==> src/rtl/max7219_ctrl.sv <==
// Command sequencer for a dual-MAX7219 daisy chain: it runs the init sequence, then
// refreshes rows 1..8 from a latched frame, re-sending intensity between passes.
//
// state    | meaning
// S_INIT   | init commands, idx_q = step 0..4
// S_ROW    | refresh, idx_q = row-1 (0..7)
// S_INTENS | intensity update issued between passes
module max7219_ctrl #(
  parameter logic [2:0] INIT_SCAN_LIMIT = 3'd7,
  parameter logic [7:0] INIT_DECODE     = 8'h00
) (
  input  logic         sck,
  input  logic         rst,
  input  logic         finish,
  input  logic [127:0] frame_in,
  input  logic         frame_valid,
  output logic         frame_ready,
  input  logic [3:0]   intensity,
  output logic [15:0]  address,
  output logic [15:0]  data,
  output logic         init_done,
  output logic         pass_done
);

  localparam logic [1:0] S_INIT   = 2'd0;
  localparam logic [1:0] S_ROW    = 2'd1;
  localparam logic [1:0] S_INTENS = 2'd2;

  logic [1:0]   state_q, state_d;
  logic [2:0]   idx_q, idx_d;
  logic [15:0]  address_q, address_d;
  logic [15:0]  data_q, data_d;
  logic         init_done_q, init_done_d;
  logic         pass_done_q, pass_done_d;
  logic [127:0] frame_q, frame_d;
  logic [3:0]   last_int_q, last_int_d;
  logic         go_row1;
  logic [2:0]   row_sel;
  logic [7:0]   row_num;

  always_comb begin
    state_d     = state_q;
    idx_d       = idx_q;
    address_d   = address_q;
    data_d      = data_q;
    init_done_d = init_done_q;
    pass_done_d = 1'b0;
    frame_d     = frame_q;
    last_int_d  = last_int_q;
    go_row1     = 1'b0;
    frame_ready = 1'b0;
    row_sel     = idx_q + 3'd1;
    row_num     = {5'b0, idx_q} + 8'd2;

    if (finish) begin
      case (state_q)
        S_INIT: begin
          if (idx_q == 3'd4) begin
            init_done_d = 1'b1;
            go_row1     = 1'b1;
          end else begin
            idx_d = idx_q + 3'd1;
            case (idx_q)
              3'd0: begin
                address_d = 16'h0B0B;
                data_d    = {2{5'b0, INIT_SCAN_LIMIT}};
              end
              3'd1: begin
                address_d = 16'h0909;
                data_d    = {2{INIT_DECODE}};
              end
              3'd2: begin
                address_d  = 16'h0A0A;
                data_d     = {2{4'h0, intensity}};
                last_int_d = intensity;
              end
              default: begin
                address_d = 16'h0C0C;
                data_d    = 16'h0101;
              end
            endcase
          end
        end
        S_ROW: begin
          if (idx_q == 3'd7) begin
            pass_done_d = 1'b1;
            if (intensity != last_int_q) begin
              state_d    = S_INTENS;
              address_d  = 16'h0A0A;
              data_d     = {2{4'h0, intensity}};
              last_int_d = intensity;
            end else begin
              go_row1 = 1'b1;
            end
          end else begin
            idx_d     = row_sel;
            address_d = {row_num, row_num};
            data_d    = frame_q[{row_sel, 4'b0} +: 16];
          end
        end
        S_INTENS: go_row1 = 1'b1;
        default: begin
          state_d = S_INIT;
          idx_d   = 3'd0;
        end
      endcase
    end

    // Row 1 is the only place a new frame may enter, so a pass never mixes frames.
    if (go_row1) begin
      frame_ready = 1'b1;
      state_d     = S_ROW;
      idx_d       = 3'd0;
      address_d   = 16'h0101;
      if (frame_valid) begin
        frame_d = frame_in;
        data_d  = frame_in[15:0];
      end else begin
        data_d = frame_q[15:0];
      end
    end
  end

  always_ff @(posedge sck) begin
    if (rst) begin
      state_q     <= S_INIT;
      idx_q       <= 3'd0;
      address_q   <= 16'h0F0F;
      data_q      <= 16'h0000;
      init_done_q <= 1'b0;
      pass_done_q <= 1'b0;
      frame_q     <= '0;
      last_int_q  <= 4'h0;
    end else begin
      state_q     <= state_d;
      idx_q       <= idx_d;
      address_q   <= address_d;
      data_q      <= data_d;
      init_done_q <= init_done_d;
      pass_done_q <= pass_done_d;
      frame_q     <= frame_d;
      last_int_q  <= last_int_d;
    end
  end

  assign address   = address_q;
  assign data      = data_q;
  assign init_done = init_done_q;
  assign pass_done = pass_done_q;

endmodule

==> config.mk <==
export PLATFORM = asap7
export DESIGN_NAME = max7219_ctrl
export DESIGN_NICKNAME = d
export VERILOG_FILES = /design/src/rtl/max7219_ctrl.sv
export SDC_FILE = /design/constraint.sdc
export NUM_CORES = 1
export LEC_CHECK = 0
export BUFFER_PORTS_ARGS = -buffer_cell BUFx2_ASAP7_75t_R
export CAP_MARGIN = 20
export CORE_MARGIN = 1
export CORE_UTILIZATION = 42
export CORNER = WC
export DETAILED_ROUTE_END_ITERATION = 7
export PLACE_DENSITY = 0.72
export SLEW_MARGIN = 10
export SYNTH_ARGS = -nofsm -noshare
export SYNTH_HDL_FRONTEND = slang
export SYNTH_SLANG_ARGS = --single-unit
==> constraint.sdc <==
# times in ps, capacitances in fF
create_clock -name sck -period 860 [get_ports sck]
set_input_delay 86 -clock sck [delete_from_list [all_inputs] [get_ports sck]]
set_output_delay 86 -clock sck [all_outputs]
set_load 3 [all_outputs]
After elaboration in Yosys (flattened, before gate mapping)

Index checks and enable logic that the tools add are counted.

Register bits after elaboration: 171
Output and inout port bits: 35
Logic and storage cells: 86

$add $sub $neg: 2
Equality and inequality tests: 18
Shifts and indexed selects: 1
Mux-type cells: 35
Bitwise operators: 4
Reduce and logical (&&, ||, !) cells: 16

Operator list:

| cell                | count |
|---|---|
| $mux 16             | 9 |
| $shiftx 128x8->16   | 1 |
| $pmux 16 s2         | 2 |
| $pmux 12 s3         | 1 |
| $pmux 11 s3         | 1 |
| $mux 12             | 2 |
| $reduce_and 4->1    | 5 |
| $mux 4              | 4 |
| $ne 3x3->1 const B  | 4 |
| $ne 2x2->1 const B  | 5 |
| $pmux 3 s3          | 1 |
| $mux 1              | 8 |
| $pmux 4 s2          | 1 |
| $eq 3x3->1 const B  | 2 |
| $mux 3              | 2 |
| $reduce_and 6->1    | 1 |
| $add 3x2->4 const B | 1 |
| $mux 2              | 2 |
| $ne 4x4->1          | 1 |
| $ne 4x4->1 const B  | 1 |
| $not 1->1           | 4 |
| $pmux 2 s2          | 1 |
| $reduce_bool 2->1   | 2 |
| $reduce_or 2->1     | 2 |
| other kinds (13)    | 13 |

Depth between registers and ports, before layout

Gate-level depths: netlist of the first run.

Depth in word-level cells: 7
Gate-level depth with buffers: 11
Depth with buffers taken out: 6

Least setup slack after synthesis of the first run

OpenSTA, ideal clock, no wires.

Kind: register -> register
Start point: register idx_q[2]
End point: register frame_q[64]
Library setup time: 27.3 ps
Arrival: 469.0 ps
Required time: 832.7 ps
Slack: 363.7 ps
Stages on the path, launching flop included: 12
Path buffers: 5
Cells stage by stage: DFFHQNx1 -> BUFx2 -> INVx2 -> AO31x2 -> AOI21x1 -> OR3x1 -> BUFx6f -> BUFx12f -> BUFx6f -> NAND2x1 -> OA211x2 -> BUFx3

Longest elaborated chain between the ends: 5
Elaborated cells between the ends (all ways): 7
Those cells by class: 2 x eq/ne; 4 x mux; 1 x reduce/logical

RTL lines:

| item                          | RTL line | text |
|---|---|---|
| start, declared               | 30       | `logic [2:0] idx_q, idx_d;` |
| start signal, assigned        | 136      | `idx_q <= idx_d;` |
| $eq 3x3->1 (on tied branches) | 85, 58   |  |
| $mux 1 (on tied branches)     | 85, 58   |  |
| $pmux 1 s3 *                  | 56       | `case (state_q)` |
| $mux 1 *                      | 55       | `if (finish) begin` |
| $reduce_and 2->1 (no line) *  | --       |  |
| end signal, assigned          | 141      | `frame_q <= frame_d;` |
| end, declared                 | 35       | `logic [127:0] frame_q, frame_d;` |

Mark *: on every way between the ends. The rest lies on a longest branch, timed or not.
A chain may end at the register's enable or synchronous reset.

Worst setup path after layout of the first run

Start point: register idx_q[2]
End point: output frame_ready

Longest elaborated chain between the ends: 5
Elaborated cells between the ends (all ways): 7
Those cells by class: 2 x eq/ne; 5 x mux

RTL lines:

| item                          | RTL line | text |
|---|---|---|
| $eq 3x3->1 (on tied branches) | 85, 58   |  |
| $mux 1 (on tied branches)     | 85, 58   |  |
| $pmux 1 s3 *                  | 56       |  |
| $mux 1 *                      | 55       |  |
| $mux 1 *                      | 110      | `if (go_row1) begin` |
| end, declared                 | 17       | `output logic frame_ready,` |

Marked as above.

==> metrics.csv, run 1 <==
stage,metric,value,unit
placed_design,dp_hpwl,2030,um
clock_network,cts_num_sinks,159,
grt,grt.overflow.total,0,
layout,fin_util,0.437,
pwr,sequentialPowerShare,0.462,
flow_run,maxCapViolations,0,
synth,yosysMostFrequentCell,BUFx2,
grt,grtUsageTotal,0.0888,
setup_path,path_class,flop to output pin,
timing,finClkSkew,8.24,ps
clock_network,cts_max_level,4,
synth,synth_top_cell_area_share,0.366,
die,ios,171,
pwr,p_comb_frac,0.133,
timing,hold_slack,5.77,ps
timing,rsz0062_at_grt,no,
clock_network,clock_latency,125,ps
placed_design,globalplace.congestion,0.573,
pwr,power_per_cell_area,2960,nW/um^2
die,die_h,19.4,um
hold_path,min_from,frame_in[13],
pwr,sw_frac_of_total,0.251,
setup_path,critPathMaxFanout,19,
route,num_vias,8530,
timing,fin_ws,165,ps
pwr,ir_drop,1.07,mV
timing,slew_headroom,0.159,
die,die_x,19.4,um
pwr,p_int,0.000288,W
placed_design,numPortBuffers,162,
timing,hold_viol_final,0,
layout,area_growth,3.34,%
synth,syn_area,127,um^2
clock_network,cts_made_buffers,17,
clock_network,cts_resized,0,
timing,drv_slew,0,
die,dieArea,375,um^2
layout,multi_input_area,59.3,um^2
hold_path,holdCritPathClass,input pin to flop,
grt,grt_first_pass_wirelength,4090,um
setup_path,worstPathRequired,774,ps
hold_path,holdPathStages,3,
route,dr.pass1.iters,4,
setup_path,crit_arrival,609,ps
synth,synth-seq-cells,159,
pwr,p_sw,0.0000971,W
synth,synth_cell_types,36,
setup_path,path_cells,INVx2 > AO31x2 > AO21x1 > AND2x2 > BUFx2,
setup_path,cp-start-kind,flop,
status,status,"complete, no violations",
timing,period_needed,695,ps
synth,yosys.area.top_type,DFFHQNx1,
synth,syn_area_per_cell,0.126,um^2
setup_path,reg2reg_to,frame_q[58],
layout,fillers,1485,
synth,synthFlopType,DFFHQNx1,
route,antenna_left,0,
route,routed_wl,2780,um
clock_network,postCtsSetupRepairBufs,0,
clock_network,root_buffer,BUFx4,
setup_path,worstSetupEndpointType,output pin,
synth,synth_area_leaders,"DFFHQNx1 37%, OA211x2 15%, NAND2x1 11%",
placed_design,dp_slack,228,ps
route,avgRoutedWirePerCell,2.48,um
timing,max_freq,1440,MHz
grt,grt_max_degree,103,
die,initial_core_util,0.423,
synth,synth.yosys.seq_area_share,0.366,
timing,post-route-period-util,0.808,
layout,final_nets,1117,
synth,async_flop_share,0,
layout,regArea,46.4,um^2
die,core,300,um^2
setup_path,cpPeakStageDelay,135,ps
clock_network,cts_max_path_buffers,2,
synth,yosysWarnings,1,
pwr,p_leak,1730,nW
clock_network,cts.hold.buffers_added,0,
timing,setup_viol,0,
setup_path,cp_slowest_cell,DFFHQNx1,
setup_path,r2r_slack,216,ps
synth,syn-instance-count,1003,
layout,diodes,0,
setup_path,r2r_cells,7,
route,route.detailed.drc,0,
die,num_rows,64,
timing,tightest_slew,269,ps
hold_path,worstHoldEndpoint,frame_q[13],
setup_path,r2r_start,idx_q[2],
route,drt_iter0_drc,309,
pwr,clockPowerShare,0.405,
timing,fin_setup_tns,0,ps
layout,drive_above_1_share,0.466,
route,via_per_inst,7.60,
grt,grt_pass1_vias,7683,
clock_network,path_clk_slew,25,ps
synth,synthTopCellsByCount,"175 x BUFx2, 159 x DFFHQNx1, 159 x OA211x2",
clock_network,cts_tree,done,
-- logic make-up (layout without fill, tap and decap cells) --
group | after synthesis | after routing | share of synthesized area
AOI/OAI and AO/OA | 297 | 297 | 0.275
xor gates and xnor gates | 5 | 5 | 0.00633
buffers and inverters | 276 | 260 | 0.166
DFF | 159 | 159 | 0.366
other | 1 | 8 | 0.000345
and+or+nand+nor | 265 | 265 | 0.186
-- registers in the layout, summed over array words and instances, names as in the netlist --
name / flops
pass_done: 1
frame_q: 128
state_q: 2
last_int_q: 4
init_done: 1
idx_q: 3
address: 4
data: 16
-- critical path, delay by kind of cell (launching register included) --
kind            cells  cell delay, ps
flops               1             135
compound gates      2             157
buf+inv             2             125
simple gates        1              64
-- stage by stage --
step / cell area (um^2) / std cells / power (W)
after CTS: 131 / 1121 / 0.000388
after global placement: 125 / 1089 / 0.000236
after detailed placement: 125 / 1089 / 0.000236
after global routing: 131 / 1122 / 0.000396
after floorplan: 127 / 1010 / 0.000223
final: 131 / 1122 / 0.000387
-- routing by layer --
metal,GRT usage,wire length (um)
M3,0.156,1220
M2,0.217,1120
M4,0.0368,323
M6,0,0
M5,0.0289,117
M7,0,0
-- placed cells by master (no fill, tap or decap), types with 2 or more instances in the layout --
| master | netlist | routed |
|---|---|---|
| BUFx4f | 2 | 3 |
| INVx3 | 0 | 5 |
| NOR2x1 | 12 | 12 |
| AO221x1 | 14 | 14 |
| OR2x2 | 27 | 27 |
| AO22x1 | 3 | 3 |
| AO32x1 | 12 | 12 |
| BUFx10 | 0 | 17 |
| BUFx6f | 4 | 3 |
| INVx5 | 0 | 3 |
| OR3x1 | 15 | 15 |
| OA211x2 | 159 | 159 |
| AO21x1 | 50 | 50 |
| AND3x1 | 11 | 11 |
| BUFx2 | 175 | 171 |
| OA21x2 | 17 | 17 |
| AO222x2 | 2 | 2 |
| AOI221x1 | 7 | 7 |
| TIELOx1 | 1 | 8 |
| AND4x1 | 4 | 4 |
| DFFHQNx1 | 159 | 157 |
| INVx1 | 50 | 49 |
| BUFx3 | 35 | 2 |
| AOI211x1 | 8 | 8 |
| AOI21x1 | 14 | 14 |
| XOR2x2 | 4 | 4 |
| NAND2x1 | 154 | 154 |
| AND2x2 | 35 | 35 |
| OR4x1 | 4 | 4 |
| OAI21x1 | 8 | 8 |
-- power by group through the flow --
stage	Sequential [W]	Combinational (W)	Clock, W
floorplan	0.000184	0.0000391	0
global placement	0.000185	0.0000509	0
detailed placement	0.000185	0.0000510	0
CTS	0.000179	0.0000511	0.000158
global route	0.000179	0.0000539	0.000163
finish	0.000179	0.0000515	0.000157
-- worst max path at each step --
stage,startpoint,end,slack [ps]
after floorplan,idx_q[2],frame_q[64],364
after global placement,idx_q[2],frame_q[58],233
after detailed placement,idx_q[2],frame_q[58],228
after CTS,idx_q[2],frame_ready,166
after global routing,idx_q[2],frame_ready,141
final,idx_q[2],frame_ready,165
-- cell type report --
type / count / share of cell area
Timing Repair Buffer: 176 / 0.102
Tap cell: 128 / 0.0285
Clock buffer: 23 / 0.0338
Tie cell: 8 / 0.00267
Inverter: 52 / 0.0180
Clock inverter: 9 / 0.00813
Sequential cell: 159 / 0.354
Multi-Input combinational cell: 567 / 0.453
(Power assumes the default switching activity.)
==> run 2, diff against run 1 <==
Settings changed: ABC_AREA set to 1, PLACE_DENSITY 0.72 to 0.74.
Clock period 860 ps to 610 ps, I/O delays scaled along.
==> run 2 against run 1 <==
Effect of this change:
- combinational power rose to 3.2 times the previous value
- global-route usage up 0.97 points
- register-to-register slack worse by 160 ps
- critical path type unchanged
- critical endpoint unchanged
==> metrics.csv, run 2 <==
stage,metric,value,unit
timing,finClkSkew,8.25,ps
pwr,p_comb_frac,0.250,
synth,synth_cell_types,28,
route,dr.pass1.iters,4,
synth,syn-instance-count,1118,
status,status,"complete, no violations",
clock_network,path_clk_slew,26,ps
pwr,p_int,0.000452,W
clock_network,cts_max_level,4,
clock_network,cts_made_buffers,17,
timing,setup_viol,0,
synth,synth.yosys.seq_area_share,0.340,
setup_path,path_class,flop to output pin,
route,routed_wl,3210,um
synth,syn_area,136,um^2
flow_run,maxCapViolations,0,
grt,grt_first_pass_wirelength,5080,um
pwr,sequentialPowerShare,0.409,
setup_path,critPathMaxFanout,21,
setup_path,cp_slowest_cell,DFFHQNx3,
hold_path,holdCritPathClass,input pin to flop,
synth,yosysMostFrequentCell,NOR2x1,
synth,yosys.area.top_type,DFFHQNx1,
die,initial_core_util,0.425,
timing,tightest_slew,231,ps
synth,synth-seq-cells,159,
layout,largest_register_ffs,128,
clock_network,root_buffer,BUFx4,
layout,final_nets,1639,
timing,fin_setup_tns,0,ps
timing,drv_slew,0,
pwr,p_leak,2110,nW
pwr,ir_drop,1.66,mV
setup_path,worstPathRequired,549,ps
route,via_per_inst,6.37,
timing,hold_viol_final,0,
placed_design,dp_hpwl,2340,um
die,dieArea,400,um^2
timing,post-route-period-util,0.952,
pwr,sw_frac_of_total,0.302,
synth,synth_top_cell_area_share,0.340,
placed_design,dp_slack,75.7,ps
clock_network,cts_max_path_buffers,2,
synth,yosysWarnings,1,
die,die_h,20.0,um
setup_path,path_cells,INVx3 > NOR2x1 > NAND2x1 > OAI21x1 > AOI21x1 > NOR2x2 > BUFx6f > BUFx2,
grt,grt_max_degree,42,
layout,layout_commonest_cell,BUFx2,
layout,diodes,0,
timing,rsz0062_at_grt,no,
pwr,power_per_cell_area,3770,nW/um^2
layout,area_growth,26.8,%
die,num_rows,66,
setup_path,cp-start-kind,flop,
synth,synth_area_leaders,"DFFHQNx1 34%, OAI21x1 14%, NOR2x1 12%",
pwr,clockPowerShare,0.341,
die,ios,171,
grt,grtUsageTotal,0.0985,
grt,grt_pass1_vias,10000,
timing,fin_ws,29.4,ps
placed_design,numPortBuffers,162,
setup_path,crit_arrival,520,ps
timing,max_freq,1720,MHz
clock_network,clock_latency,127,ps
die,core,320,um^2
clock_network,cts_num_sinks,159,
setup_path,worstSetupEndpointType,output pin,
timing,slew_headroom,0.278,
synth,syn_area_per_cell,0.122,um^2
die,die_x,20.0,um
route,antenna_left,0,
route,route.detailed.drc,0,
synth,synthFlopType,DFFHQNx1,
timing,period_needed,581,ps
layout,final_cell_mix,"435 x BUFx2, 192 x NOR2x1, 168 x OAI21x1",
placed_design,globalplace.congestion,0.599,
clock_network,cts_tree,done,
route,num_vias,10500,
layout,top_register,frame_q,
route,drt_iter0_drc,265,
layout,drive_above_1_share,0.441,
route,avgRoutedWirePerCell,1.95,um
setup_path,cpPeakStageDelay,123,ps
pwr,p_sw,0.000197,W
synth,synthTopCellsByCount,"192 x NOR2x1, 168 x OAI21x1, 159 x DFFHQNx1",
synth,async_flop_share,0,
grt,grt.overflow.total,0,
## run 2: cell count changes in the layout (fill, tap and decap cells not counted), moves of 24 or more
cell	delta
BUFx2	+264
OAI21x1	+160
OA211x2	-159
INVx1	+47
NAND2x1	-96
OR2x2	-27
AND2x2	+85
AOI21x1	+61
NOR2x1	+180
OA21x2	+24
## run 2: area by class of cell
class                   count  area [um^2]
clock buffers              21         4.10
clock inverters            11         1.75
fillers                  1556          148
inverters                 103         4.67
multi-input cells         764         78.2
flip-flops and latches    159         46.4
well taps                 132         3.85
tie cells                   8        0.350
repair buffers            450         33.5
## run 2: what timing repair did
item	CTS	global route
hold buffers	246	8
gates resized for setup	2	2
endpoints found under the setup margin	1	1
pin swaps	0	1
setup buffers	0	1
endpoints found under the hold margin	135	8
## run 2: logic make-up after synthesis
group / Yosys count / share of synthesized area
buffers and inverters: 194 / 0.0857
and+or+nand+nor: 414 / 0.276
AOI/OAI and AO/OA: 342 / 0.288
DFF: 159 / 0.340
xor gates and xnor gates: 8 / 0.00942
other: 1 / 0.000321
## run 2: metal layers
layer	vias up	wire length (um)	GRT usage
M1	4340	-	-
M2	5511	1280	0.225
M3	516	1580	0.199
M4	121	232	0.0266
M5	2	109	0.0268
M6	2	0	0
M7	-	2	0.000558
## run 2: per-stage QoR
stage / utilization / hold WS, ps / std cells / total power [W] / instance area, um^2
6_report: 0.539 / 2.94 / 1648 / 0.000651 / 173
5_1_grt: 0.539 / 0.107 / 1648 / 0.000667 / 173
4_1_cts: 0.537 / 0.0242 / 1639 / 0.000650 / 172
3_5_place_dp: 0.463 / 97.8 / 1361 / 0.000415 / 148
3_3_place_gp: 0.463 / 96.7 / 1361 / 0.000414 / 148
2_1_floorplan: - / 64.9 / 1125 / 0.000386 / 137
## run 2: power by group through the flow
| stage | sequential (W) | combinational, W | clock (W) |
|---|---|---|---|
| floorplan | 0.000273 | 0.000113 | 0 |
| global placement | 0.000275 | 0.000140 | 0 |
| detailed placement | 0.000275 | 0.000140 | 0 |
| CTS | 0.000266 | 0.000161 | 0.000222 |
| global route | 0.000267 | 0.000170 | 0.000230 |
| finish | 0.000266 | 0.000163 | 0.000222 |
## run 2: final timing paths
path	from	endpoint	slack, ps	cells after the start
setup / recovery	idx_q[1]	frame_ready	29	8
setup reg to reg	idx_q[1]	frame_q[64]	59	10
hold / removal	frame_in[4]	frame_q[4]	3	4
hold reg to reg	frame_q[2]	frame_q[2]	97	2
## run 2: critical path, delay by kind of cell, from the launching register on
family | cells | cell delay (ps)
flip-flops | 1 | 123
buffers and inverters | 3 | 114
AND/OR/NAND/NOR | 3 | 81
AO/OA/AOI/OAI | 2 | 66
==> run 3, diff against run 2 <==
Settings changed: CTS_CLUSTER_DIAMETER set to 10, GPL_TIMING_DRIVEN set to 0.
==> run 3 against run 2 <==
Effect of this change:
- sequential share of layout area is 0.79 points lower
- cell count increased by 4.0%
- non-clock buffer count increased by 66
- worst setup slack worse by 8.2 ps
- routed wire length is 9.7% higher
- sequential power hardly changed
- die area unchanged
- maximum frequency down 1.4%
- combinational power is 4% higher
- worst hold slack gained 1.7 ps
- critical path depth grew 1
- critical endpoint unchanged
- highest routed layer is now M5
==> metrics.csv, run 3 (synthesis results as in run 2) <==
stage,metric,value,unit
layout,fillers,1625,
flow_run,maxCapViolations,0,
placed_design,globalplace.congestion,0.583,
layout,diodes,0,
setup_path,critPathMaxFanout,10,
setup_path,critPathMostFrequentCell,NOR2x2,
die,die_h,20.0,um
clock_network,cts_max_path_buffers,2,
route,antenna_left,0,
timing,hold_slack,4.63,ps
grt,grt_first_pass_wirelength,5430,um
die,ios,171,
layout,regArea,46.4,um^2
setup_path,crit_arrival,528,ps
setup_path,r2r_slack,61,ps
grt,grt.overflow.total,0,
layout,largest_register_ffs,128,
timing,rsz0062_at_grt,no,
layout,final_cell_mix,"487 x BUFx2, 192 x NOR2x1, 168 x OAI21x1",
status,status,"complete, no violations",
setup_path,r2r_cells,12,
pwr,ir_drop,1.81,mV
timing,finClkSkew,9.49,ps
setup_path,path_class,flop to output pin,
setup_path,path_cells,INVx2 > NOR2x2 > INVx2 > NOR2x2 > AOI21x1 > BUFx6f > NOR2x2 > BUFx6f > BUFx2,
timing,setup_viol,0,
die,num_rows,66,
die,initial_core_util,0.425,
die,dieArea,400,um^2
placed_design,numPortBuffers,160,
setup_path,cp_slowest_cell,DFFHQNx1,
clock_network,clock_latency,130,ps
setup_path,worstSetupEndpointType,output pin,
timing,hold_viol_final,0,
clock_network,cts_max_level,4,
layout,final_nets,1705,
timing,post-route-period-util,0.965,
grt,grt_pass1_vias,10600,
clock_network,path_clk_slew,27,ps
pwr,p_leak,2220,nW
timing,drv_slew,0,
grt,grtUsageTotal,0.107,
placed_design,dp_hpwl,2630,um
route,dr.pass1.iters,4,
setup_path,worstPathRequired,549,ps
route,routed_wl,3520,um
timing,fin_setup_tns,0,ps
layout,layout_commonest_cell,BUFx2,
route,route.detailed.drc,0,
clock_network,root_buffer,BUFx4,
placed_design,place_inst,1417,
setup_path,cp-start-kind,flop,
route,num_vias,11100,
timing,max_freq,1700,MHz
timing,slew_headroom,0.409,
layout,area_growth,30.5,%
grt,grt_max_degree,17,
layout,fin_cells,1714,
pwr,power_per_cell_area,3890,nW/um^2
setup_path,cpPeakStageDelay,92,ps
die,die_x,20.0,um
setup_path,cp-startpoint,state_q[1],
clock_network,cts_num_sinks,159,
setup_path,reg2reg_to,frame_q[107],
layout,drive_above_1_share,0.461,
route,avgRoutedWirePerCell,2.05,um
layout,multi_input_area,78.2,um^2
clock_network,cts_made_buffers,17,
layout,top_register,frame_q,
hold_path,holdCritPathClass,input pin to flop,
timing,tightest_slew,189,ps
timing,period_needed,589,ps
route,via_per_inst,6.46,
setup_path,crit_path_end,frame_ready,
clock_network,cts_tree,done,
route,drt_iter0_drc,172,
die,core,320,um^2
setup_path,r2r_start,state_q[1],
run 3: worst min-delay path by stage:
stage                      startpoint     endpoint  slack, ps  depth (start not counted)
after global routing      frame_in[1]   frame_q[1]          2                          4
after floorplan                finish    pass_done         65                          1
final                     frame_in[1]   frame_q[1]          5                          4
after detailed placement   frame_q[0]   frame_q[0]         98                          2
after CTS                 frame_in[0]   frame_q[0]       0.05                          4
after global placement    frame_q[10]  frame_q[10]         97                          2
run 3: layer usage:
layer | up-vias | GRT usage | wire [um]
M1 | 4472 | - | -
M2 | 5847 | 0.238 | 1340
M3 | 639 | 0.223 | 1750
M4 | 116 | 0.0295 | 308
M5 | 0 | 0.0279 | 121
M6 | 0 | 0 | 0
M7 | - | 0 | 0
run 3: what timing repair did:
item | in CTS | in global routing
setup buffers | 3 | 4
pin swaps | 0 | 1
hold buffers | 252 | 6
setup endpoints to repair | 1 | 1
resized for setup | 3 | 1
endpoints found under the hold margin | 137 | 6
run 3: where the power goes:
part / switching, W / total (W) / leakage (nW) / internal, W
combinational: 0.0000898 / 0.000170 / 1680 / 0.0000782
sequential: 0.00000608 / 0.000266 / 412 / 0.000259
clock: 0.0000995 / 0.000257 / 128 / 0.000157
run 3: critical path, delay by kind of cell (launching register included):
family	cells	cell delay [ps]
compound gates	1	27
buf+inv	5	189
flops	1	92
simple gates	3	86
run 3: per-stage QoR:
stage          instance area, um^2  utilization  setup slack [ps]  power (W)
5_1_grt                        178        0.555              1.15   0.000708
6_report                       178        0.555              21.2   0.000692
3_3_place_gp                   152        0.475              18.4   0.000419
3_5_place_dp                   152        0.475              16.9   0.000420
2_1_floorplan                  137            -              91.9   0.000386
4_1_cts                        177        0.552             0.101   0.000690
run 3: cell type report:
cell class              count  share of cell area
inverters                 103              0.0257
clock buffers              25              0.0314
repair buffers            425               0.174
plain buffers              91              0.0406
multi-input cells         764               0.440
clock inverters             7             0.00369
well taps                 132              0.0217
flip-flops and latches    159               0.261
tie cells                   8             0.00197
